$ cat config.mk
export PLATFORM = ihp-sg13g2
export DESIGN_NAME = gen_n_1_mux_hs
export DESIGN_NICKNAME = d
export VERILOG_FILES = /design/src/rtl/gen_n_1_mux_hs.sv
export SDC_FILE = /design/constraint.sdc
export NUM_CORES = 1
export LEC_CHECK = 0
export ABC_AREA = 1
export BUFFER_PORTS_ARGS = -buffer_cell sg13g2_buf_2
export CORE_MARGIN = 18
export CORE_UTILIZATION = 45
export CTS_CLUSTER_DIAMETER = 150
export DETAILED_ROUTE_END_ITERATION = 8
export GPL_ROUTABILITY_DRIVEN = 0
export GPL_TIMING_DRIVEN = 0
export PLACE_DENSITY = 0.82
export SLEW_MARGIN = 10
export SYNTH_ARGS = -nofsm -noshare
export SYNTH_HDL_FRONTEND = slang
export SYNTH_SLANG_ARGS = --single-unit
$ cat constraint.sdc
create_clock -name clk -period 1.2 [get_ports clk]
set_input_delay 0.06 -clock clk [delete_from_list [all_inputs] [get_ports clk]]
set_output_delay 0.06 -clock clk [all_outputs]
set_load 0.02 [all_outputs]
$ cat src/rtl/gen_n_1_mux_hs.sv
// N:1 registered operand-select mux with req/ack handshake and output back-pressure.
// Inputs are snapshotted on acceptance; the result is held until the consumer takes it.
module gen_n_1_mux_hs #(
  parameter int PA_DATA_WIDTH = 32,
  parameter int PA_NUM_SRC    = 17,
  parameter int PA_SEL_WIDTH  = 5,
  parameter int PA_PIPE       = 0
) (
  input  logic                                clk,
  input  logic                                rst_b,
  input  logic                                req,
  input  logic [PA_SEL_WIDTH-1:0]             sel,
  input  logic [PA_NUM_SRC*PA_DATA_WIDTH-1:0] src_bus,
  input  logic                                out_ready,
  output logic [PA_DATA_WIDTH-1:0]            mux_out,
  output logic                                mux_ack,
  output logic                                mux_err,
  output logic                                busy
);

  typedef enum logic [1:0] {
    S_IDLE,
    S_SEL,
    S_HOLD
  } state_t;

  localparam logic [31:0] NUM_SRC_U = 32'(PA_NUM_SRC);

  state_t                     state_q, state_d;
  logic [PA_DATA_WIDTH-1:0]   out_q, out_d;
  logic                       err_q, err_d;
  logic [PA_DATA_WIDTH-1:0]   stage_data_q, stage_data_d;
  logic                       stage_err_q, stage_err_d;

  logic [PA_DATA_WIDTH-1:0]   pick [PA_NUM_SRC];
  logic [PA_DATA_WIDTH-1:0]   sel_data;
  logic                       sel_err;
  logic                       accept;

  // Full-width compare so high select bits can never alias onto a valid source.
  generate
    for (genvar gi = 0; gi < PA_NUM_SRC; gi++) begin : g_pick
      assign pick[gi] = (32'(sel) == gi) ? src_bus[gi*PA_DATA_WIDTH +: PA_DATA_WIDTH]
                                          : '0;
    end
  endgenerate

  always_comb begin
    sel_data = '0;
    for (int i = 0; i < PA_NUM_SRC; i++) begin
      sel_data = sel_data | pick[i];
    end
  end

  assign sel_err = (32'(sel) >= NUM_SRC_U);
  assign busy    = (state_q == S_SEL) | ((state_q == S_HOLD) & ~out_ready);
  assign accept  = req & ~busy;

  always_comb begin
    state_d      = state_q;
    out_d        = out_q;
    err_d        = err_q;
    stage_data_d = stage_data_q;
    stage_err_d  = stage_err_q;
    case (state_q)
      S_IDLE, S_HOLD: begin
        if ((state_q == S_HOLD) && out_ready) begin
          state_d = S_IDLE;
        end
        if (accept) begin
          if (PA_PIPE != 0) begin
            state_d      = S_SEL;
            stage_data_d = sel_data;
            stage_err_d  = sel_err;
          end else begin
            state_d = S_HOLD;
            out_d   = sel_data;
            err_d   = sel_err;
          end
        end
      end
      S_SEL: begin
        state_d = S_HOLD;
        out_d   = stage_data_q;
        err_d   = stage_err_q;
      end
      default: state_d = S_IDLE;
    endcase
  end

  always_ff @(posedge clk or negedge rst_b) begin
    if (!rst_b) begin
      state_q      <= S_IDLE;
      out_q        <= '0;
      err_q        <= 1'b0;
      stage_data_q <= '0;
      stage_err_q  <= 1'b0;
    end else begin
      state_q      <= state_d;
      out_q        <= out_d;
      err_q        <= err_d;
      stage_data_q <= stage_data_d;
      stage_err_q  <= stage_err_d;
    end
  end

  assign mux_out = out_q;
  assign mux_err = err_q;
  assign mux_ack = (state_q == S_HOLD);

endmodule

---- Word-level counts from Yosys, hierarchy flattened ----
Cells that the tools add are included.
word-level totals
  output and inout bits ................... 35
  register bits ........................... 35
  input bits .............................. 553
operators by class
  multiplexer cells ....................... 24
  reduce and logical (&&, ||, !) cells .... 6
  eq/ne operators ......................... 20
  bitwise logic cells ..................... 21
  $lt $le $gt $ge ......................... 1
operators with widths
  cell                                                                   number
  32-bit 2-to-1 mux                                                      18
  32-bit OR                                                              16
  32-bit one-hot mux with 2 select lines                                 1
  5-bit by 4-bit equality test with 1-bit output, second input constant  8
  5-bit by 3-bit equality test with 1-bit output, second input constant  4
  5-bit by 2-bit equality test with 1-bit output, second input constant  2
  5-bit by 1-bit equality test with 1-bit output, second input constant  1
  5-bit equality test, second input constant                             1
  5-bit >= comparator, second input constant                             1
  5-bit zero test                                                        1
  2-bit 2-to-1 mux                                                       2
  2-bit one-hot mux with 2 select lines                                  1
  3-bit != test, second input constant                                   1
  1-bit bitwise AND                                                      2
  2-bit by 1-bit equality test with 1-bit output, second input constant  1
  2-bit equality test, second input constant                             1
  2-bit zero test                                                        1
  2-bit != test, second input constant                                   1
  1-bit inverter                                                         2
  1-bit one-hot mux with 2 select lines                                  1
  2-bit AND reduction                                                    1
  2-bit nonzero test                                                     1
  2-bit OR reduction                                                     1
  1-bit logical AND                                                      1
  other kinds (2)                                                        2

---- Depth between registers and ports, before layout ----
Gate-level depths: netlist of run 1.
  word-level depth ........................ 20
  gate-level depth with buffers ........... 12

---- Least setup slack after synthesis of run 1 ----
No wires, ideal clock.
  kind .................................... register to register
  start point ............................. register state_q[1]
  end point ............................... register out_q[0] (netlist: mux_out[0])
  arrival ................................. 0.972 ns
  path slack .............................. 0.110 ns
  stages on the path, launching flop included .. 9
  path through ............................ dfrbpq_1 -> inv_1 -> nor2_1 -> nor2_1 -> buf_2 -> inv_2 -> buf_1 -> nand2b_1 -> nor2b_2
between the ends
  cells in the longest elaborated chain, start to end .. 7
RTL lines
  what                                    RTL line  text
  start, declared                         29        state_t state_q, state_d;
  start signal, assigned                  99        state_q <= state_d;
  2-bit equality test                     56        assign busy = (state_q == S_SEL) | ((state_q == S_HOLD) & ~out_ready);
  1-bit bitwise AND                       56
  1-bit OR *                              56
  named net busy                          18        output logic busy
  1-bit inverter *                        57        assign accept = req & ~busy;
  1-bit bitwise AND *                     57
  2-bit != test (no source line) *        -
  2-bit AND reduction (no source line) *  -
  end signal, assigned                    100       out_q <= out_d;
  end, declared                           30        logic [PA_DATA_WIDTH-1:0] out_q, out_d;
Mark *: on every way through the listed nets, which the timed path passes. The rest lies on a longest branch.
A chain may end at the register's enable or synchronous reset.

---- Final worst setup path of run 1 ----
  start point ............................. input port sel[3]
  end point ............................... register out_q[6] (netlist: mux_out[6])
between the ends
  cells in the longest elaborated chain, start to end .. 20
RTL lines
  what                                                                               RTL line  text
  start, declared                                                                    12        input logic [PA_SEL_WIDTH-1:0] sel,
  5-bit by 1-bit equality test with 1-bit output or 5-bit zero test (tied branches)  43        assign pick[gi] = (32'(sel) == gi) ? src_bus[gi*PA_DATA_WIDTH +: PA_DATA_WIDTH]
  32-bit 2-to-1 mux                                                                  43
  32-bit OR (15 in series)                                                           51        sel_data = sel_data | pick[i];
  32-bit OR *                                                                        51
  32-bit 2-to-1 mux *                                                                70        if (accept) begin
  32-bit one-hot mux with 2 select lines *                                           65        case (state_q)
Every way passes the cells marked *; elsewhere a longest branch is shown, timed or not. The select of a mux whose other input is x is not followed.

==> flow_summary.toml, run 1 <==
[timing]
fin_skew_ns = 0.003024
setup_viol = 1
max-slew-margin-rel_pct = 86.68
tightest_slew_ns = 0.3340
rsz0062_at_grt = "yes"
setup_tns_ns = -0.03007
whs_ns = 0.04868
finalHoldViolCount = 0
drv_fanout = 0
slew_violations = 0
period_share_pct = 102.5
fin_crit_ns = 1.230
fin_ws_ns = -0.03007
fmax_mhz = 813.0

[final_layout]
fin_cells = 1996
fin_util_pct = 74.90
syn2layout_area_growth_pct = 63.58
fillers = 1462
antenna_cells = 0
nets = 2545
drive_gt1_share_pct = 47.04

[placed_design]
dp_slack_ns = -0.9091
numPlacedInstances = 1967
post-dp-hpwl_mm = 71.33
io_buffers = 585

[synthesis]
synth_common_cells = "nand3_1, nand2_1, nor2_1"
netlist_area_um2 = 12790
synth_area_leader_cell = "nand3_1"
ys_ff_latch = 34
yosys_warnings = 1
syn_inst = 1272
synth.most_common_cell = "nand3_1"
yosysSeqAreaShare_pct = 13.02
synth_top_area_share_pct = 30.70
avgSynthCellArea_um2 = 10.06
ys.flop_type = "dfrbpq_1"
syn-num-nets = 1825
synth_cell_types = 21
synthTopCellsByArea = "nand3_1, nand2_1, dfrbpq_1, nor2_1, nor2b_1"

[worst_setup_path]
ff2ff_setup_slack_ns = 0.03
critPathArrivalTime_ns = 1.29
endpoint_kind = "register"
rr_worst_depth = 9
timing.rr.start = "state_q[1]"
reg2reg_to = "mux_out[11]"
path_max_fanout = 8
cp-start-kind = "primary input"
cp_cell_sequence = "buf_8, nand2_2, inv_2, buf_1, buf_1, nand3_1, nand2_1, nor2_1, nand3_1, nor2_1, nor2b_1"
crit_path_max_incr_delay_ns = 0.24
criticalPathCategory = "in -> reg"
critPathSlowestCell = "nand3_1"
startpoint = "sel[3]"
cp.required_ns = 1.26

[worst_hold_path]
holdCritStartpoint = "out_ready"
hold_path.class = "in -> reg"
hold_path_end = "state_q[1]"
whs_path_depth = 2

[clock_tree]
clk_pin_slew_ns = 0.03
cts_num_sinks = 34
clockRootBuffer = "buf_8"
clk_path_buf_depth = 2
ctsHoldBuffers = 0
cts_max_level = 3
tritoncts = "done"
cts_buffers = 9
clk_latency_ns = 0.17

[floorplanning]
fp.coreArea_um2 = 27940
tap_cells = 0
io_pins = 588
die_y_um = 204.6
die_w_um = 204.6
start_util_pct = 45.79
die_area_um2 = 41870
fp-row-count = 44

[global_routing]
grt_pass1_vias = 11860
grt_max_degree = 9
grt-ovfl-total = 0
grt_pass1_wl_mm = 107.8
track_usage_pct = 24.74
antenna_found_initial = 0

[routing]
drc = 0
drtIter0Drc = 1730
wl_mm = 82.22
final_antenna_net_count = 0
via_count = 13350
dr.pass1.iters = 5
post_drt_wl_per_cell_um = 41.19
via_per_inst = 6.690

[pwr]
powerDensity_nw_per_um2 = 248.0
peakVddDrop_mv = 5.624
p_leak_nw = 627.6

[run_status]
status = "finished with violations"
violations = "negative setup slack"

[flow_run]
maxCapViolations = 0
-- what timing repair did --
item                       in CTS  in global routing
setup endpoints to repair      32                 32
resized for setup             176                109
setup buffers                   6                 13
pin swaps                      36                 49
-- metal layers --
metal | global-route usage [%] | up-vias | wire length (µm)
Metal3 | 40.41 | 1472 | 36660
Metal5 | 0.8520 | - | 1758
Metal4 | 5.006 | 162 | 13000
Metal2 | 54.65 | 6032 | 30790
Metal1 | - | 5687 | -
-- stage by stage --
step	cell area, µm²	power (mW)
floorplan	12790	2.660
global placement	18100	3.774
detailed placement	18900	3.924
CTS	20070	4.976
global route	20930	5.311
finish	20930	5.190
-- how the worst max path moves through the flow --
stage	endpoint	slack (ns)	cells after the start
after CTS	mux_out[8]	-0.005	14
after floorplan	mux_out[0]	0.11	8
after global routing	mux_out[6]	-0.08	11
final	mux_out[6]	-0.03	11
after detailed placement	mux_out[25]	-0.91	15
after global placement	mux_out[8]	-0.20	13
-- layout make-up --
| cell class | count | area [µm²] | area share, % |
|---|---|---|---|
| multi-input combinational | 1116 | 9867 | 47.15 |
| timing repair buffer | 714 | 7488 | 35.78 |
| sequential | 34 | 1667 | 7.968 |
| buffer | 107 | 1586 | 7.578 |
| clock buffer | 9 | 212.3 | 1.014 |
| inverter | 10 | 74.39 | 0.3555 |
| clock inverter | 6 | 32.66 | 0.1561 |
-- report_power, final --
| part | total, mW | switching (mW) | internal [mW] |
|---|---|---|---|
| logic | 2.47 | 1.22 | 1.24 |
| clock network | 0.921 | 0.356 | 0.565 |
| registers | 1.80 | 0.0602 | 1.74 |
| total | 5.19 | 1.64 | 3.55 |
-- sequential cells by signal, indices dropped and copies added (netlist names) --
name / count
state_q: 1
mux_out: 32
mux_err: 1
-- placed cells by master, fill, tap and decap left out, types with 37 or more instances in the layout --
cell,synthesis,routed
nor2b_1,94,91
buf_8,16,72
buf_1,27,59
nand2_2,57,63
nor2b_2,36,39
buf_2,51,645
nor2_2,30,57
nand2_1,283,277
nand3_1,433,433
buf_4,17,37
nor2_1,124,97
-- worst max-delay path: cells and delay by family --
family | cells | cell delay, ns
and+or+nand+nor | 7 | 0.74
buffers and inverters | 4 | 0.47
-- logic make-up (layout without fill, tap and decap cells) --
family | after synthesis | in the layout | synth area share (%)
AND/OR/NAND/NOR | 1114 | 1114 | 75.90
buffers and inverters | 122 | 846 | 10.93
flip-flops | 34 | 34 | 13.02
AO/OA/AOI/OAI | 2 | 2 | 0.1418
(Power assumes the default switching activity.)
==> inputs of run 2 (changes only) <==
--- a/config.mk
+++ b/config.mk
@@ -8,12 +8,13 @@
 export ABC_AREA = 1
 export BUFFER_PORTS_ARGS = -buffer_cell sg13g2_buf_2
 export CORE_MARGIN = 18
-export CORE_UTILIZATION = 45
+export CORE_UTILIZATION = 46
+export CTS_BUF_LIST = sg13g2_buf_4
 export CTS_CLUSTER_DIAMETER = 150
 export DETAILED_ROUTE_END_ITERATION = 8
 export GPL_ROUTABILITY_DRIVEN = 0
 export GPL_TIMING_DRIVEN = 0
-export PLACE_DENSITY = 0.82
+export PLACE_DENSITY = 0.84
 export SLEW_MARGIN = 10
 export SYNTH_ARGS = -nofsm -noshare
 export SYNTH_HDL_FRONTEND = slang
==> flow_summary.toml, run 2 (synthesis results as in run 1) <==
[worst_setup_path]
cp_cell_sequence = "buf_16, buf_8, nor3_2, buf_4, buf_8, buf_8, buf_16, buf_8, buf_8, nand3_1, nand2_1, nor2_1, nand3_1, nor2_2, nor2b_2"
timing.rr.start = "state_q[1]"
endpoint_kind = "register"
critPathArrivalTime_ns = 1.32
cp-start-kind = "primary input"
crit_path_max_incr_delay_ns = 0.21
reg2reg_to = "mux_out[11]"
path_buf_inv = 8
critPathSlowestCell = "nand3_1"
rr_worst_depth = 9
criticalPathCategory = "in -> reg"
cp.required_ns = 1.32
cp_top_family = "buffers and inverters"
cp_common_cell = "buf_8"
ff2ff_setup_slack_ns = 0.06
path_max_fanout = 8

[final_layout]
nets = 2544
drive_gt1_share_pct = 45.71
layout_common_cells = "buf_2, nand3_1, nand2_1"
syn2layout_area_growth_pct = 57.04
seq_area_um2 = 1666
multiInputGateArea_um2 = 9809
final_common_cell = "buf_2"
antenna_cells = 0
fin_util_pct = 74.43
largest_reg_flops = 32
fillers = 1463

[global_routing]
grt_pass1_vias = 11870
track_usage_pct = 24.71
antenna_found_initial = 0
grt_pass1_wl_mm = 106.0
grt-ovfl-total = 0
grt_max_degree = 9

[clock_tree]
clockRootBuffer = "buf_4"
cts_num_sinks = 34
tritoncts = "done"
clk_pin_slew_ns = 0.04
clk_latency_ns = 0.23
cts_buffers = 9
clk_path_buf_depth = 2
cts_max_level = 3

[pwr]
powerDensity_nw_per_um2 = 237.3
power_frac_seq_pct = 37.9
power_switching_share_pct = 33.24
clock_power_share_pct = 12.9
intPower_mw = 3.182
peakVddDrop_mv = 4.781
switchingPower_mw = 1.585
combPwrFrac_pct = 49.3
p_leak_nw = 588.0

[worst_hold_path]
hold_path_end = "mux_out[12]"
holdCritStartpoint = "src_bus[492]"
whs_path_depth = 7
hold_path.class = "in -> reg"

[placed_design]
io_buffers = 585
post-dp-hpwl_mm = 70.28

[timing]
slew_violations = 0
fmax_mhz = 828.9
rsz0062_at_grt = "yes"
finalHoldViolCount = 0
period_share_pct = 100.5
drv_fanout = 0
max-slew-margin-rel_pct = 87.70
setup_viol = 1
tightest_slew_ns = 0.3085
fin_ws_ns = -0.006402
whs_ns = 0.1698
fin_crit_ns = 1.206
fin_skew_ns = 0.004593

[floorplanning]
io_pins = 588
start_util_pct = 47.39
tap_cells = 0
fp-row-count = 43
die_w_um = 202.8
die_y_um = 202.8
die_area_um2 = 41120
fp.coreArea_um2 = 26990

[routing]
dr.pass1.iters = 5
wl_metal3_mm = 37.22
wl_metal4_mm = 11.74
via_count = 13140
via_per_inst = 6.584
drc = 0
drtIter0Drc = 1646
post_drt_wl_per_cell_um = 40.28
wl_metal2_mm = 30.26
wl_mm = 80.36
final_antenna_net_count = 0

[run_status]
status = "finished with violations"
violations = "negative setup slack"

[flow_run]
maxCapViolations = 0
==> run 2: power groups by stage <==
| stage | sequential, mW | clock (mW) | combinational (mW) |
|---|---|---|---|
| detailed placement | 1.81 | 0 | 2.11 |
| global placement | 1.81 | 0 | 1.96 |
| finish | 1.81 | 0.613 | 2.35 |
| global route | 1.81 | 0.639 | 2.42 |
| CTS | 1.80 | 0.603 | 2.19 |
| floorplan | 1.91 | 0 | 0.753 |
==> run 2: worst register-to-register path, stage delays in order, from the launching register on <==
cell,delay [ns]
dfrbpq_1,0.18
inv_1,0.05
nor2_1,0.05
nor2_2,0.07
buf_8,0.10
buf_8,0.08
buf_8,0.08
nand3_1,0.23
nor2_2,0.14
nor2b_2,0.04
==> run 2: routing by layer <==
| metal | GRT usage (%) | up-vias | part of all wire [%] |
|---|---|---|---|
| Metal5 | 0.4117 | - | 1.4 |
| Metal4 | 4.593 | 115 | 15 |
| Metal3 | 41.72 | 1299 | 46 |
| Metal2 | 53.84 | 6043 | 38 |
| Metal1 | - | 5678 | - |
==> run 2: repair_timing <==
action | CTS | global route
endpoints found under the setup margin | 32 | 32
pin swaps | 20 | 31
resized for setup | 109 | 85
endpoints found under the hold margin | 1 | 0
hold buffers | 2 | 0
setup buffers | 6 | 4
==> run 2: area by class of cell <==
cell class | instances | share of cell area, %
inverters | 10 | 0.3612
flip-flops and latches | 34 | 8.290
plain buffers | 112 | 7.162
repair buffers | 708 | 34.55
clock buffers | 9 | 0.6502
clock inverters | 6 | 0.1626
multi-input cells | 1116 | 48.82
==> run 2: worst max-delay path by stage <==
stage / cells past startpoint / slack [ns] / end / startpoint
after floorplan: 8 / 0.11 / mux_out[0] / state_q[1]
after global placement: 11 / -0.16 / mux_out[3] / sel[3]
after detailed placement: 15 / -0.91 / mux_out[5] / sel[4]
after CTS: 15 / 0.003 / mux_out[5] / sel[4]
after global routing: 11 / -0.007 / mux_out[13] / sel[2]
final: 15 / -0.006 / mux_out[30] / sel[4]
==> run 2: metrics by stage <==
stage                     cell area [µm²]  std cells  power [mW]  setup TNS [ns]  worst slack, ns
after floorplan                     12790       1272       2.660               0           0.1099
after global placement              18100       1857       3.773          -1.939          -0.1580
after detailed placement            18910       1968       3.926          -25.35          -0.9095
after CTS                           19560       1991       4.591               0         0.003108
after global routing                20090       1995       4.879        -0.01070        -0.006547
final                               20090       1995       4.768       -0.006402        -0.006402
==> inputs of run 3 (changes only) <==
--- a/config.mk
+++ b/config.mk
@@ -14,7 +14,7 @@
 export DETAILED_ROUTE_END_ITERATION = 8
 export GPL_ROUTABILITY_DRIVEN = 0
 export GPL_TIMING_DRIVEN = 0
-export PLACE_DENSITY = 0.84
+export PLACE_DENSITY = 0.85
 export SLEW_MARGIN = 10
 export SYNTH_ARGS = -nofsm -noshare
 export SYNTH_HDL_FRONTEND = slang
==> flow_summary.toml, run 3 (synthesis results as in run 1) <==
[run_status]
status = "finished with violations"
violations = "negative setup slack"

[placed_design]
numPlacedInstances = 1968
dp_slack_ns = -0.9170
placed_area_um2 = 18910
post-dp-hpwl_mm = 70.42
io_buffers = 585

[pwr]
peakVddDrop_mv = 9.087
power.total_mw = 4.756
powerDensity_nw_per_um2 = 237.6
p_leak_nw = 585.5

[final_layout]
antenna_cells = 0
layout_common_cells = "buf_2, nand3_1, nand2_1"
final_area_um2 = 20020
largest_reg_flops = 32
fin_cells = 1990
nets = 2539
fin_util_pct = 74.16
drive_gt1_share_pct = 45.33
syn2layout_area_growth_pct = 56.47
multiInputGateArea_um2 = 9805
seq_area_um2 = 1666
fillers = 1507
final_common_cell = "buf_2"

[routing]
final_antenna_net_count = 0
drc = 0
post_drt_wl_per_cell_um = 40.71
via_per_inst = 6.631
drtIter0Drc = 1625
dr.pass1.iters = 5
wl_mm = 81.01
via_count = 13200

[clock_tree]
cts_buffers = 9
cts_num_sinks = 34
clk_path_buf_depth = 2
clockRootBuffer = "buf_4"
tritoncts = "done"
clk_latency_ns = 0.23
cts_max_level = 3
clk_pin_slew_ns = 0.04

[worst_hold_path]
hold_path_end = "mux_out[12]"
holdCritStartpoint = "src_bus[364]"
whs_path_depth = 7
hold_path.class = "in -> reg"

[global_routing]
grt_pass1_wl_mm = 106.8
track_usage_pct = 24.85
antenna_found_initial = 0
grt-ovfl-total = 0
grt_max_degree = 9
grt_pass1_vias = 11920

[timing]
finalHoldViolCount = 0
period_share_pct = 102.4
setup_tns_ns = -0.07873
max-slew-margin-rel_pct = 86.79
fmax_mhz = 814.0
fin_crit_ns = 1.229
whs_ns = 0.1855
fin_ws_ns = -0.02851
tightest_slew_ns = 0.3311
fin_skew_ns = 0.007767
slew_violations = 0
drv_fanout = 0
setup_viol = 4

[worst_setup_path]
cp-start-kind = "primary input"
rr_worst_depth = 9
path_max_fanout = 8
endpoint_kind = "register"
cp_cell_sequence = "buf_16, buf_8, nor3_2, buf_4, buf_8, buf_2, buf_2, nand3_1, nand2_1, nor2b_1, nand3_1, nor2_2, nor2b_2"
critPathArrivalTime_ns = 1.34
timing.rr.start = "state_q[1]"
crit_path_max_incr_delay_ns = 0.21
reg2reg_to = "mux_out[31]"
cp.required_ns = 1.31
critPathSlowestCell = "nand3_1"
ff2ff_setup_slack_ns = 0
criticalPathCategory = "in -> reg"

[floorplanning]
fp.coreArea_um2 = 26990
tap_cells = 0
io_pins = 588
die_area_um2 = 41120
die_y_um = 202.8
start_util_pct = 47.39
fp-row-count = 43
die_w_um = 202.8

[flow_run]
maxCapViolations = 0
-- run 3: changes by cell type in the layout (fill, tap and decap cells not counted) --
cell     before  now
inv_2         3    2
nor2b_2      37   38
buf_1        65   68
inv_1        12   13
nor2b_1      93   92
nor2_2       47   45
buf_4        53   50
buf_2       658  653
nor2_1      107  109
-- run 3: worst max-delay path, delay by kind of cell --
kind | cells | cell delay, ns
simple gates | 7 | 0.68
buf+inv | 6 | 0.59
-- run 3: what timing repair did --
item                                   in CTS  in global routing
cloned                                      0                  0
setup buffers                               2                  5
gates resized for setup                   118                 67
pin swaps                                  22                 32
endpoints found under the hold margin       1                  0
setup endpoints to repair                  32                 32
hold buffers                                2                  0
-- run 3: worst max-delay path by stage --
stage / startpoint / endpoint / slack (ns) / cells past startpoint
after floorplan: state_q[1] / mux_out[0] / 0.11 / 8
after global placement: sel[3] / mux_out[18] / -0.16 / 11
after detailed placement: sel[4] / mux_out[21] / -0.92 / 15
after CTS: sel[2] / mux_out[26] / 0.0003 / 14
after global routing: state_q[1] / mux_out[31] / -0.03 / 9
final: sel[4] / mux_out[4] / -0.03 / 13
-- run 3: layout make-up --
cell class	count	area share, %
repair buffers	705	34.24
multi-input cells	1116	48.98
inverters	10	0.3535
clock buffers	9	0.6526
plain buffers	110	7.287
flip-flops and latches	34	8.320
clock inverters	6	0.1631
-- run 3: report_power, final --
part / switching, mW / total, mW / internal (mW)
sequential: 0.0697 / 1.81 / 1.74
clock: 0.318 / 0.609 / 0.290
combinational: 1.19 / 2.34 / 1.15
-- run 3: per-layer routing --
layer	vias to the layer above	GRT usage [%]	routed length, µm
Metal2	5964	54.38	30070
Metal5	-	1.017	1656
Metal1	5658	-	-
Metal4	132	4.658	12600
Metal3	1441	41.16	36680
